File: src/rtl/spi_cmd_ctrl.sv
// SPI frame command controller: synchronises cs, queues 3-byte frames in a FIFO
// and executes them as tile writes, buffer fills or state/score register updates.
module spi_cmd_ctrl #(
  parameter int ADDR_W     = 10,
  parameter int DATA_W     = 8,
  parameter int MEM_DEPTH  = 1024,
  parameter int STATE_W    = 16,
  parameter int SCORE_W    = 10,
  parameter int FIFO_DEPTH = 4
) (
  input  logic               clk,
  input  logic               reset,
  input  logic               cs,
  input  logic [7:0]         command,
  input  logic [7:0]         databyte1,
  input  logic [7:0]         databyte2,
  output logic               we,
  output logic [ADDR_W-1:0]  waddr,
  output logic [DATA_W-1:0]  wdata,
  output logic [STATE_W-1:0] state,
  output logic [SCORE_W-1:0] score,
  output logic               busy,
  output logic               overflow
);

  localparam int PTR_W = (FIFO_DEPTH > 1) ? $clog2(FIFO_DEPTH) : 1;
  localparam logic [ADDR_W-1:0] FILL_LAST = ADDR_W'(MEM_DEPTH - 1);
  localparam logic [PTR_W:0]    FIFO_FULL = (PTR_W + 1)'(FIFO_DEPTH);

  localparam logic [3:0] OP_WRITE     = 4'h1;
  localparam logic [3:0] OP_FILL      = 4'h2;
  localparam logic [3:0] OP_SET_STATE = 4'h3;
  localparam logic [3:0] OP_SET_SCORE = 4'h4;

  typedef enum logic [1:0] {ST_IDLE, ST_EXEC, ST_FILL} fsm_t;

  logic              r_cs_s1, r_cs_s2, r_cs_s3;
  logic              w_frame_end;
  logic [23:0]       r_fifo_mem [FIFO_DEPTH];
  logic [PTR_W-1:0]  r_wr_ptr, r_rd_ptr;
  logic [PTR_W:0]    r_count;
  logic              w_push, w_pop;
  logic [7:0]        r_cmd, r_db1, r_db2;
  logic [3:0]        w_opcode;
  logic [15:0]       w_word;
  fsm_t              r_fsm, w_fsm_next;
  logic [ADDR_W-1:0] r_fill_cnt;
  logic              r_we, r_busy, r_overflow;
  logic [ADDR_W-1:0] r_waddr;
  logic [DATA_W-1:0] r_wdata;
  logic [STATE_W-1:0] r_state;
  logic [SCORE_W-1:0] r_score;

  // Idle level of cs is high, so the synchroniser resets to 1 to avoid a phantom frame.
  always_ff @(posedge clk or posedge reset) begin
    if (reset) begin
      r_cs_s1 <= 1'b1;
      r_cs_s2 <= 1'b1;
      r_cs_s3 <= 1'b1;
    end else begin
      r_cs_s1 <= cs;
      r_cs_s2 <= r_cs_s1;
      r_cs_s3 <= r_cs_s2;
    end
  end

  assign w_frame_end = r_cs_s2 & ~r_cs_s3;
  assign w_pop       = (r_fsm == ST_IDLE) && (r_count != '0);
  assign w_push      = w_frame_end && ((r_count < FIFO_FULL) || w_pop);

  always_ff @(posedge clk) begin
    if (w_push) r_fifo_mem[r_wr_ptr] <= {command, databyte1, databyte2};
  end

  always_ff @(posedge clk or posedge reset) begin
    if (reset) begin
      r_wr_ptr <= '0;
      r_rd_ptr <= '0;
      r_count  <= '0;
      r_cmd    <= '0;
      r_db1    <= '0;
      r_db2    <= '0;
    end else begin
      if (w_push) r_wr_ptr <= r_wr_ptr + 1'b1;
      if (w_pop) begin
        r_rd_ptr <= r_rd_ptr + 1'b1;
        {r_cmd, r_db1, r_db2} <= r_fifo_mem[r_rd_ptr];
      end
      case ({w_push, w_pop})
        2'b10:   r_count <= r_count + 1'b1;
        2'b01:   r_count <= r_count - 1'b1;
        default: r_count <= r_count;
      endcase
    end
  end

  assign w_opcode = r_cmd[7:4];
  assign w_word   = {r_db1, r_db2};

  always_ff @(posedge clk or posedge reset) begin
    if (reset) r_fsm <= ST_IDLE;
    else       r_fsm <= w_fsm_next;
  end

  always_comb begin
    w_fsm_next = r_fsm;
    case (r_fsm)
      ST_IDLE: if (r_count != '0) w_fsm_next = ST_EXEC;
      ST_EXEC: w_fsm_next = (w_opcode == OP_FILL) ? ST_FILL : ST_IDLE;
      ST_FILL: if (r_fill_cnt == FILL_LAST) w_fsm_next = ST_IDLE;
      default: w_fsm_next = ST_IDLE;
    endcase
  end

  always_ff @(posedge clk or posedge reset) begin
    if (reset) begin
      r_we       <= 1'b0;
      r_waddr    <= '0;
      r_wdata    <= '0;
      r_state    <= '0;
      r_score    <= '0;
      r_busy     <= 1'b0;
      r_overflow <= 1'b0;
      r_fill_cnt <= '0;
    end else begin
      r_we <= 1'b0;
      case (r_fsm)
        ST_EXEC: begin
          case (w_opcode)
            OP_WRITE: begin
              r_we    <= 1'b1;
              r_waddr <= {r_cmd[ADDR_W-9:0], r_db1};
              r_wdata <= r_db2[DATA_W-1:0];
            end
            OP_FILL:      r_fill_cnt <= '0;
            OP_SET_STATE: r_state    <= w_word[STATE_W-1:0];
            OP_SET_SCORE: r_score    <= w_word[SCORE_W-1:0];
            default: ;
          endcase
        end
        ST_FILL: begin
          r_we       <= 1'b1;
          r_waddr    <= r_fill_cnt;
          r_wdata    <= r_db2[DATA_W-1:0];
          r_fill_cnt <= r_fill_cnt + 1'b1;
        end
        default: ;
      endcase
      r_busy <= (r_count != '0) || (r_fsm != ST_IDLE);
      if (w_frame_end && !w_push) r_overflow <= 1'b1;
    end
  end

  assign we       = r_we;
  assign waddr    = r_waddr;
  assign wdata    = r_wdata;
  assign state    = r_state;
  assign score    = r_score;
  assign busy     = r_busy;
  assign overflow = r_overflow;

endmodule

File: config.mk
export PLATFORM = asap7
export DESIGN_NAME = spi_cmd_ctrl
export DESIGN_NICKNAME = d
export VERILOG_FILES = /design/src/rtl/spi_cmd_ctrl.sv
export SDC_FILE = /design/constraint.sdc
export NUM_CORES = 1
export LEC_CHECK = 0
export BUFFER_PORTS_ARGS = -buffer_cell BUFx2_ASAP7_75t_R
export CAP_MARGIN = 25
export CORE_AREA = 1 1 17.4 17.6
export CORNER = TC
export CTS_BUF_LIST = BUFx4_ASAP7_75t_R BUFx8_ASAP7_75t_R BUFx16f_ASAP7_75t_R
export DETAILED_ROUTE_END_ITERATION = 16
export DIE_AREA = 0 0 18.4 18.6
export PLACE_DENSITY = 0.71
export SYNTH_ARGS = -nofsm -noshare
export SYNTH_HDL_FRONTEND = slang
export SYNTH_SLANG_ARGS = --single-unit
File: constraint.sdc
# times in ps, capacitances in fF
create_clock -name clk -period 925 [get_ports clk]
set_input_delay 277.5 -clock clk [delete_from_list [all_inputs] [get_ports clk]]
set_output_delay 277.5 -clock clk [all_outputs]
set_load 5 [all_outputs]
---- Yosys cells after proc, flatten, opt, wreduce, memory -nomap -nowiden ----
Memories as Yosys holds them, arrays and structs flattened. A register that Yosys moved wholly into a read port is not among the register bits.
Index checks and enable logic that the tools add are counted.
word-level totals
  bits in latches ......................... 0
  register bits ........................... 69
  bits in read-only memories .............. 0
  output and inout port bits .............. 47
  RAM bits ................................ 96
  memories kept ........................... 1
cells by class
  muxes and demuxes ....................... 15
  $lt $le $gt $ge ......................... 1
  $mul .................................... 0
  shift-type cells ........................ 0
  reduce and logical (&&, ||, !) cells .... 16
  bitwise operators ....................... 2
  equal/unequal tests ..................... 13
  add/subtract/negate cells ............... 5
  div/mod/pow operators ................... 0
memory list
  name        depth  width  read ports  clocked after memory_dff  write ports  RTL line  text
  r_fifo_mem  4      24     1           1                         1            39        logic [23:0] r_fifo_mem [FIFO_DEPTH];
operators with widths
  operator               number
  $pmux 10 s2            2
  $mux 10                2
  $pmux 8 s2             1
  $add 10x1->10 const B  1
  $eq 10x10->1 const B   1
  $reduce_and 2->1       5
  $eq 4x2->1 const B     2
  $mux 8                 1
  $mux 2                 3
  $pmux 2 s3             1
  $pmux 3 s2             1
  $reduce_bool 2->1      3
  $add 2x1->2 const B    2
  $eq 2x1->1 const B     2
  $eq 2x2->1 const B     2
  $eq 4x1->1 const B     1
  $eq 4x3->1 const B     1
  $ne 2x1->1 const B     2
  $ne 2x2->1 const B     2
  $add 3x1->3 const B    1
  $logic_and 1x1->1      3
  $lt 3x3->1 const B     1
  $mux 1                 3
  $reduce_bool 3->1      1
  other kinds (7)        8

---- Logic depth before layout (Yosys ltp) ----
Gate-level depths: netlist of the first run.
  depth in word-level cells ............... 6
  mapped depth ............................ 7
  gate-level depth less buffers ........... 5

---- Least setup slack after synthesis of the first run ----
No wires, ideal clock.
  path kind ............................... register to output
  from .................................... register r_wdata[0], in the netlist wdata[0]
  to ...................................... output wdata[0]
  data required time ...................... 647.5 ps
  arrival ................................. 91.4 ps
  buffers on the path ..................... 0
  path slack .............................. 556.1 ps
  cell stages (with the launch flop) ...... 2
  cells stage by stage .................... DFFASRHQNx1 INVx1
RTL lines
  what                    RTL line  text
  from (decl)             50        logic [DATA_W-1:0] r_wdata;
  from (signal assigned)  133       r_wdata <= r_db2[DATA_W-1:0];
  from (signal assigned)  144       r_wdata <= r_db2[DATA_W-1:0];
  to (decl)               19        output logic [DATA_W-1:0] wdata,
No word-level cell between the ends.

---- Final worst setup path of the first run ----
  from .................................... register r_wdata[3], in the netlist wdata[3]
  to ...................................... output wdata[3]
No word-level cell between the ends.

==> impl_results.md, run 1 <==
- Status: complete, no violations
- Post-synthesis area per instance: 0.142 um2
- Post-Route WL: roughly 2100 um
- Flops & latches, synth: ~180
- Lkg Pwr: about 98 nW
- Buffers on Ports: a little over 70
- Layout cell share with drive strength beyond 1: 0.292
- Largest cells by area after synthesis: DFFASRHQNx1, DFFHQNx1, OA21x2
- Final ANT Viol Nets: 0
- CP cell instances: INVx1 > BUFx2
- CTS tree: built
- Fin Setup TNS: 0 ps
- Footprint of the multi-input gates: just under 50 um2
- Fin crit share: 0.533
- Post_cts resized: 0
- CP Max Fanout: 2
- Max-slew headroom: 0.318
- Seq pwr share: 0.385
- Post-Syn Instances: around 840
- GRT Total Usage: 0.0741
- Die width: approximately 18 um
- Setup Buffers After CTS: 0
- Final slew viol count: 0
- Synthesized area: approximately 120 um2
- Pwr per Cell Area: roughly 9600 mW/mm2
- Setup-failing EPs final: 0
- Peak supply drop: slightly below 4 mV
- Pin count of the biggest net entering global routing: 90
- Nets@finish: 1001
- Cell-internal power: ~850 uW
- Critical Path RT: 648 ps
- CP top delay family: flip-flops
- Avg WL per Cell: around 1.9 um
- Finished Core Util: 0.506
- Crit path time final: slightly below 500 ps
- Slowest-stage cell, CP: DFFASRHQNx1
- Net Sw Power: approximately 460 uW
- CTS Buf Count: 17
- CTS H-Tree Depth: 4
- Layout Skew: a little under 7 ps
- FILL cells: around 1400
- Initial DRC Count: around 240
- First-pass DRT Iterations: 4
- Max_cap viols: 0
- Crit. End Element: output pin
- Post-Place Cell Area: 128 um2
- Switching share of power: 0.350
- Clock Sinks: 179
- Worst-Margin Slew: 218 ps
- Startpoint types: flop
- R2R setup slack: around 510 ps
- Clk network pwr share: 0.210
- Clock latency reported for the late side of the worst-skew pair: approximately 110 ps
- Synth top area share: 0.291
- Hold buffers post-CTS: 0
- Register area: 60.2 um2
- Setup Crit Path Kind: reg2out
- Number of I/O pins: 74
- Area Growth Syn to Fin: 14.9%
- DR vias/cell: 6.64
- WP buf/inv: 2
- Yosys warns: 1
- Clock Path Buffers: 2
- Total grt overflow: 0
- Arrival time worst endpoint: 216 ps
- Vias in the first global route: 6741
- RSZ-0062 raised after global routing: false
- Clock-pin slew on the worst setup and hold paths: approximately 15 ps
- Synth area leader: DFFASRHQNx1
- Die H: ~19 um
- Starting Density: 0.440
- Die area: between 300 and 400 um2
- Comb pwr share: 0.405
- Hold WS: around 50 ps
- FMAX: approximately 2000 MHz
- Final GP Congestion: between 0.5 and 0.6
- First-pass GRT wire length: 3320 um
- Hold Vio Cnt, Final: 0
- Row count: just over 60
- Ant. Diodes: 0
- DPL Wire Length: 1350 um
- Via count: between 7000 and 8000
- DRC Markers: 0
- Finished Cell Area: between 100 and 150 um2
- Core Area: between 200 and 300 um2
- Clk Tree Root Cell: BUFx4
- Pwr Total: roughly 1.3 mW
- Hold Crit Class: reg2reg
- Yosys cell types: 33
- Slowest stage delay, CP: approximately 65 ps
- Fraction of the yosys area taken by sequential cells: 0.507
==> stage by stage <==
stage,cells,setup WS (ps)
4_1_cts,1108,430
3_3_place_gp,1076,501
6_report,1109,432
2_1_floorplan,928,297
5_1_grt,1109,423
3_5_place_dp,1076,499
==> path summary, 6_finish.rpt <==
kind | end | cells past startpoint | start
max | wdata[3] | 2 | wdata[3]
min | r_cs_s2 | 1 | r_cs_s1
max reg2reg | r_fifo_mem[1][13] | 5 | r_fsm[0]
min reg2reg | r_cs_s2 | 1 | r_cs_s1
max in group asynchronous | r_cmd[1] | 4 | reset
min in group asynchronous | score[5] | 2 | reset
==> cells in the final DEF (no fill, tap or decap), types with 2 or more instances in the layout <==
master,synthesis,routed
OAI21x1,12,12
BUFx16f,0,22
BUFx3,10,5
NOR2x1,40,40
AO221x1,20,20
DFFHQNx1,88,88
OA21x2,125,125
OR5x1,6,6
INVx6,0,2
OR3x1,18,18
OR4x1,3,3
DFFASRHQNx1,91,91
OR2x2,2,2
AOI21x1,6,6
OA211x2,27,27
AND2x2,7,7
INVx1,113,112
AO21x1,40,40
AND3x1,22,22
AND5x1,3,3
BUFx2,36,71
XNOR2x2,6,6
NAND2x1,142,142
NAND3x1,3,3
TIEHIx1,1,91
BUFx4,0,4
XOR2x2,2,2
AND5x2,2,2
INVx2,3,5
==> layer usage <==
layer | vias to the layer above | GRT usage | wire length [um]
M6 | 0 | 0 | 0
M3 | 324 | 0.142 | 972
M5 | 0 | 0.0192 | 44
M7 | - | 0 | 0
M4 | 46 | 0.0236 | 185
M1 | 2920 | - | -
M2 | 4071 | 0.180 | 876
==> cell type report <==
cell class                      count  area share
Sequential cell                   179       0.441
Multi-Input combinational cell    491       0.360
Clock buffer                       27      0.0560
Timing Repair Buffer               78      0.0454
Inverter                          116      0.0377
Tie cell                           91      0.0292
Tap cell                          122      0.0261
Clock inverter                      5     0.00492
==> registers in the layout, indices dropped and copies added, names as in the netlist <==
register	flops
busy	1
overflow	1
r_cmd	6
r_count	3
r_cs_s1	1
r_cs_s2	1
r_cs_s3	1
r_db1	8
r_db2	8
r_fifo_mem	88
r_fill_cnt	10
r_fsm	2
r_rd_ptr	2
r_wr_ptr	2
score	10
state	16
waddr	10
wdata	8
we	1
==> worst register-to-register path, delay by kind of cell (launching register included) <==
kind            cells  stage delay [ps]
flops               1              131
buf+inv             1               69
simple gates        2              135
compound gates      2               65
==> cells by family (layout without fill, tap and decap cells) <==
logic type / after synthesis / after routing / synth area share
AOI/OAI and AO/OA: 230 / 230 / 0.206
xor gates and xnor gates: 8 / 8 / 0.0108
buffers and inverters: 167 / 226 / 0.0797
DFF: 179 / 179 / 0.507
other: 1 / 91 / 0.000369
and+or+nand+nor: 253 / 253 / 0.197
==> power groups by stage <==
stage               Clock [mW]  Sequential, mW  Combinational, mW
CTS                      0.277           0.504              0.533
detailed placement           0           0.510              0.531
finish                   0.275           0.504              0.531
global placement             0           0.509              0.526
floorplan                    0           0.489              0.488
global route             0.284           0.511              0.558
==> synth_stat cells <==
master / n
OAI21x1: 12
AND2x2: 7
BUFx2: 36
AOI21x1: 6
XNOR2x2: 6
INVx1: 113
INVx2: 3
AND5x1: 3
OR2x2: 2
AND4x1: 1
NOR2x1: 40
OA21x2: 125
XOR2x2: 2
BUFx6f: 4
NAND2x1: 142
NAND3x1: 3
NOR3x1: 1
AO21x1: 40
OR4x1: 3
NOR2x2: 1
BUFx12f: 1
TIEHIx1: 1
AND5x2: 2
DFFHQNx1: 88
AND2x4: 1
OA211x2: 27
NAND2x2: 1
AO221x1: 20
BUFx3: 10
OR5x1: 6
AND3x1: 22
OR3x1: 18
DFFASRHQNx1: 91
Power figures use the tool's default switching activity.
==> run 2: changes to the inputs <==
ABC_AREA = 1   (was not set)
CORE_AREA = 1 1 18.4 18.6   (was 1 1 17.4 17.6)
DIE_AREA = 0 0 19.4 19.6   (was 0 0 18.4 18.6)
PLACE_DENSITY = 0.73   (was 0.71)
clock period = 415 ps   (was 925 ps; I/O delays follow)
==> run 2 against run 1 <==
Net effect:
- sequential power increased by 110%
- worst setup slack worse by 360 ps
- combinational power increased by 150%
- power is 120% higher
- clock power increased by 93%
- critical path depth is the same
- core utilization shrank 0.25 points
- global-route usage fell by 0.098 points
- sequential share of layout area decreased by 4.2 points
- synthesized cell count increased by 14%
==> impl_results.md, run 2 <==
- Dpl cells: 1211
- R2R setup slack: 92 ps
- Arrival time worst endpoint: roughly 220 ps
- DRT M2 WL: between 900 and 1000 um
- Die width: ~19 um
- CP Max Fanout: 2
- Asr flop ratio synth: 0.508
- Finished Core Util: 0.504
- Startpoint types: flop
- Layout cell share with drive strength beyond 1: 0.200
- Pwr per Cell Area: a little under 20000 mW/mm2
- Flops & latches, synth: 179
- Setup ws final: roughly 71 ps
- DPL Wire Length: between 1500 and 2000 um
- Critical R2R Launch: r_fsm[0]
- Most flop-heavy register: r_fifo_mem
- Avg WL per Cell: about 1.8 um
- Ys flop type: DFFASRHQNx1
- Clock Path Buffers: 2
- Setup Buffers After CTS: 0
- Final slew viol count: 0
- Largest register FFs: 88
- Hold WS: approximately 18 ps
- Post-synthesis area per instance: 0.139 um2
- Status: complete, no violations
- DRC Markers: 0
- Post-route insts no fill: roughly 1200
- Hold Crit Class: in2reg
- Largest cells by area after synthesis: DFFASRHQNx1, DFFHQNx1, OAI21x1
- Post-Place Setup Slack: between 90 and 100 ps
- Min-delay src: cs
- Post-Syn Instances: between 900 and 1000
- Via count: between 7000 and 8000
- M4 routed WL: ~140 um
- Critical Path End: score[2]
- Critical Path RT: around 290 ps
- Clock-pin slew on the worst setup and hold paths: 17 ps
- Max_cap viols: 0
- Post-Route WL: ~2200 um
- Nets@finish: about 1100
- Register area: 60.2 um2
- Post_cts resized: 0
- Clk Tree Root Cell: BUFx4
- Starting Density: 0.445
- Yosys warns: 1
- Initial DRC Count: about 120
- Area Growth Syn to Fin: 13.2%
- Crit path time final: 344 ps
- Crit. End Element: output pin
- Core Area: approximately 300 um2
- Fraction of the yosys area taken by sequential cells: 0.452
- Lkg Pwr: 108 nW
- Pwr Total: just under 3 mW
- Yosys cell types: 28
- Final ANT Viol Nets: 0
- DR vias/cell: approximately 6.4
- Worst-Margin Slew: 188 ps
- Clock latency reported for the late side of the worst-skew pair: about 110 ps
- CTS Buf Count: 17
- Commonest cells in the netlist: INVx1, OAI21x1, NAND2x1, NOR2x1, DFFASRHQNx1
- Synthesized area: approximately 130 um2
- RSZ-0062 raised after global routing: false
- Footprint of the multi-input gates: around 62 um2
- Vias in the first global route: 7353
- Ant. Diodes: 0
- Layout Skew: approximately 7.3 ps
- Reg2Reg Depth: 7
- Pin count of the biggest net entering global routing: 45
- Row count: 64
- Clock Sinks: about 180
- Launch point of the worst path: score[2]
- CTS H-Tree Depth: 4
- Post-Place Cell Area: around 140 um2
- First-pass DRT Iterations: 4
- Fin Setup TNS: 0 ps
- Hold buffers post-CTS: 0
- Finished Cell Area: 151 um2
- Hold Vio Cnt, Final: 0
- Peak supply drop: between 6 and 7 mV
- Buffers on Ports: 71
- Number of I/O pins: 74
- Worst R2R End: r_fifo_mem[3][0]
- FMAX: 2900 MHz
- First-pass GRT wire length: ~3600 um
- Final GP Congestion: ~0.54
- FILL cells: 1541
- Fin crit share: 0.829
- Max-slew headroom: 0.412
- Setup Crit Path Kind: reg2out
- Die area: 380 um2
- Die H: about 20 um
- Commonest non-fill, non-tap cells in the layout: INVx1, OAI21x1, NAND2x1
- Synth top area share: 0.259
- Setup-failing EPs final: 0
- GRT Total Usage: 0.0731
- M3 wire length: approximately 1100 um
- Most common cell after layout, fill and taps aside: INVx1
- CTS tree: built
- Most common cell in the netlist: INVx1
- Synth area leader: DFFASRHQNx1
- Total grt overflow: 0
==> run 2: cell types whose count changed after synthesis, sizes merged, moves of 6 or more <==
| cell | change |
|---|---|
| OR5 | -6 |
| OA21 | -111 |
| OA211 | -27 |
| AO221 | -20 |
| OR3 | -17 |
| OAI21 | +121 |
| AOI21 | +42 |
| AND3 | -15 |
| INV | +23 |
| NOR2 | +59 |
| AO21 | +27 |
| NAND2 | +47 |
==> run 2: how the worst min path moves through the flow <==
stage | end | slack (ps) | depth (start not counted)
after floorplan | r_cs_s2 | 47 | 1
after global placement | r_cs_s2 | 47 | 1
after global routing | r_cs_s1 | 14 | 1
after CTS | r_cs_s1 | 15 | 1
final | r_cs_s1 | 18 | 1
after detailed placement | r_cs_s2 | 48 | 1
==> run 2: layout make-up <==
class                      instances  area share
tie                               91      0.0264
clock inverter                    15      0.0168
clock buffer                      17      0.0347
inverter                         139      0.0408
sequential                       179       0.399
timing repair buffer              87      0.0467
tap                              128      0.0247
multi-input combinational        587       0.411
==> run 2: power by group <==
part | total (mW) | internal (mW) | switching (mW)
combinational | 1.31 | 0.483 | 0.830
clock | 0.530 | 0.294 | 0.237
sequential | 1.06 | 0.896 | 0.164
==> run 2: logic make-up after synthesis <==
group,count (synthesis),synth area share
AO/OA/AOI/OAI,265,0.217
XOR/XNOR,10,0.0120
buffers and inverters,192,0.0825
flip-flops,179,0.452
other,1,0.000328
AND/OR/NAND/NOR,312,0.237
==> run 2: routing by layer <==
metal  up-vias  global-route usage  share of wire
M1        3170                   -              -
M6           0                   0              0
M7           -                   0              0
M4          49              0.0163          0.065
M5           0              0.0177          0.022
M2        4394               0.177           0.42
M3         293               0.146           0.49
==> run 2: critical path: stages, from the launching register on <==
cell and delay (ps):
DFFASRHQNx1 66, INVx1 16, BUFx2 29
==> run 3: changes to the inputs <==
PLACE_DENSITY = 0.71   (was 0.73)
clock period = 360 ps   (was 415 ps; I/O delays follow)
==> run 3 against run 2 <==
Net effect:
- flip-flop and latch count is the same
- largest cell class unchanged
- clock-buffer cell count rose by 1
- power is 16% higher
- clock skew down 0.34 ps
==> impl_results.md, run 3 (synthesis gave the netlist of run 2 again) <==
- Status: complete, no violations
- GRT Total Usage: 0.0726
- Post-Place Setup Slack: approximately 59 ps
- Pin count of the biggest net entering global routing: 45
- Via count: 7846
- Most common cell after layout, fill and taps aside: INVx1
- Area Growth Syn to Fin: 13.3%
- RSZ-0062 raised after global routing: false
- Startpoint types: flop
- Buffers on Ports: between 70 and 80
- Slowest stage delay, CP: between 60 and 70 ps
- Starting Density: 0.445
- Finished Cell Area: roughly 150 um2
- CTS Buf Count: 17
- Clock Sinks: about 180
- Die width: between 15 and 20 um
- Finished Core Util: 0.504
- Initial DRC Count: 94
- Vias in the first global route: 7334
- Fin Setup TNS: 0 ps
- Worst-Margin Slew: about 200 ps
- Setup ws final: approximately 34 ps
- DR vias/cell: 6.27
- Setup-failing EPs final: 0
- CP Max Fanout: 2
- Hold Vio Cnt, Final: 0
- Avg WL per Cell: 1.74 um
- Die area: 380 um2
- Fin crit share: 0.906
- CP cell instances: INVx1 > BUFx2
- Final slew viol count: 0
- Crit path time final: around 330 ps
- Worst R2R End: r_fifo_mem[3][5]
- Hold buffers post-CTS: 1
- CP top delay family: flip-flops
- First-pass GRT wire length: roughly 3600 um
- Max-slew headroom: 0.381
- CTS H-Tree Depth: 4
- Post_cts resized: 0
- Nets@finish: roughly 1100
- Hold WS: 19.0 ps
- Post-Route WL: about 2200 um
- DRC Markers: 0
- CTS tree: built
- Number of I/O pins: 74
- Most flop-heavy register: r_fifo_mem
- Setup Buffers After CTS: 0
- Setup Crit Path Kind: reg2out
- Clock latency reported for the late side of the worst-skew pair: roughly 110 ps
- Worst hold path stage count: 2
- WHS Endpoint: r_cs_s1
- Clk Tree Root Cell: BUFx4
- Dpl cells: roughly 1200
- Layout cell share with drive strength beyond 1: 0.206
- DPL Wire Length: 1530 um
- Commonest non-fill, non-tap cells in the layout: INVx1, OAI21x1, NAND2x1
- Clock Path Buffers: 2
- Peak supply drop: 7.07 mV
- Critical R2R Launch: r_fsm[0]
- Post-route insts no fill: between 1000 and 1500
- WP buf/inv: 2
- Row count: 64
- Min-delay src: cs
- Lkg Pwr: roughly 110 nW
- Clock-pin slew on the worst setup and hold paths: between 15 and 20 ps
- Reg2Reg Depth: 6
- FMAX: roughly 3100 MHz
- Hold Crit Class: in2reg
- R2R setup slack: a little under 60 ps
- First-pass DRT Iterations: 4
- Slowest-stage cell, CP: DFFASRHQNx1
- Die H: 19.6 um
- Largest register FFs: 88
- Final ANT Viol Nets: 0
- Final GP Congestion: about 0.55
- Crit. End Element: output pin
- Pwr Total: ~3.4 mW
- Core Area: roughly 300 um2
- Ant. Diodes: 0
- Max_cap viols: 0
- Critical Path RT: roughly 250 ps
- Arrival time worst endpoint: 218 ps
- Layout Skew: 6.99 ps
- Post-Place Cell Area: between 100 and 150 um2
- Pwr per Cell Area: 22300 mW/mm2
- Total grt overflow: 0
-- run 3: final cells by class --
| type | instances | area, um2 |
|---|---|---|
| flip-flops and latches | 179 | 60.2 |
| well taps | 128 | 3.73 |
| repair buffers | 96 | 7.93 |
| clock inverters | 14 | 1.66 |
| clock buffers | 18 | 5.34 |
| fillers | 1597 | 149 |
| multi-input cells | 587 | 62.0 |
| inverters | 139 | 6.15 |
| tie cells | 91 | 3.98 |
-- run 3: worst max-delay path by stage --
| stage | start | end | slack (ps) | depth (start not counted) |
|---|---|---|---|---|
| final | score[9] | score[9] | 34 | 2 |
| after global placement | r_fsm[0] | r_fifo_mem[2][23] | 59 | 7 |
| after floorplan | reset | r_cs_s1 | 76 | 1 |
| after CTS | score[7] | score[7] | 30 | 2 |
| after detailed placement | r_fsm[0] | r_fifo_mem[2][23] | 59 | 7 |
| after global routing | score[6] | score[6] | 23 | 2 |
-- run 3: per-layer routing --
layer / track usage / wire, um / vias up
M1: - / - / 3188
M2: 0.175 / 923 / 4318
M3: 0.141 / 1050 / 289
M4: 0.0232 / 159 / 51
M5: 0.0165 / 46 / 0
M6: 0 / 0 / 0
M7: 0 / 0 / -
-- run 3: report_power, final --
group / total [mW] / switching (mW) / leakage [nW] / internal, mW
Clock: 0.612 / 0.269 / 10.2 / 0.343
Combinational: 1.53 / 0.957 / 64.4 / 0.569
Sequential: 1.22 / 0.190 / 35.4 / 1.03
Total: 3.36 / 1.42 / 110 / 1.94
-- run 3: worst register-to-register path, delay by kind of cell, from the launching register on --
family	cells	stage delay [ps]
DFF	1	87
and+or+nand+nor	3	80
AOI/OAI and AO/OA	2	65
buffers and inverters	1	55
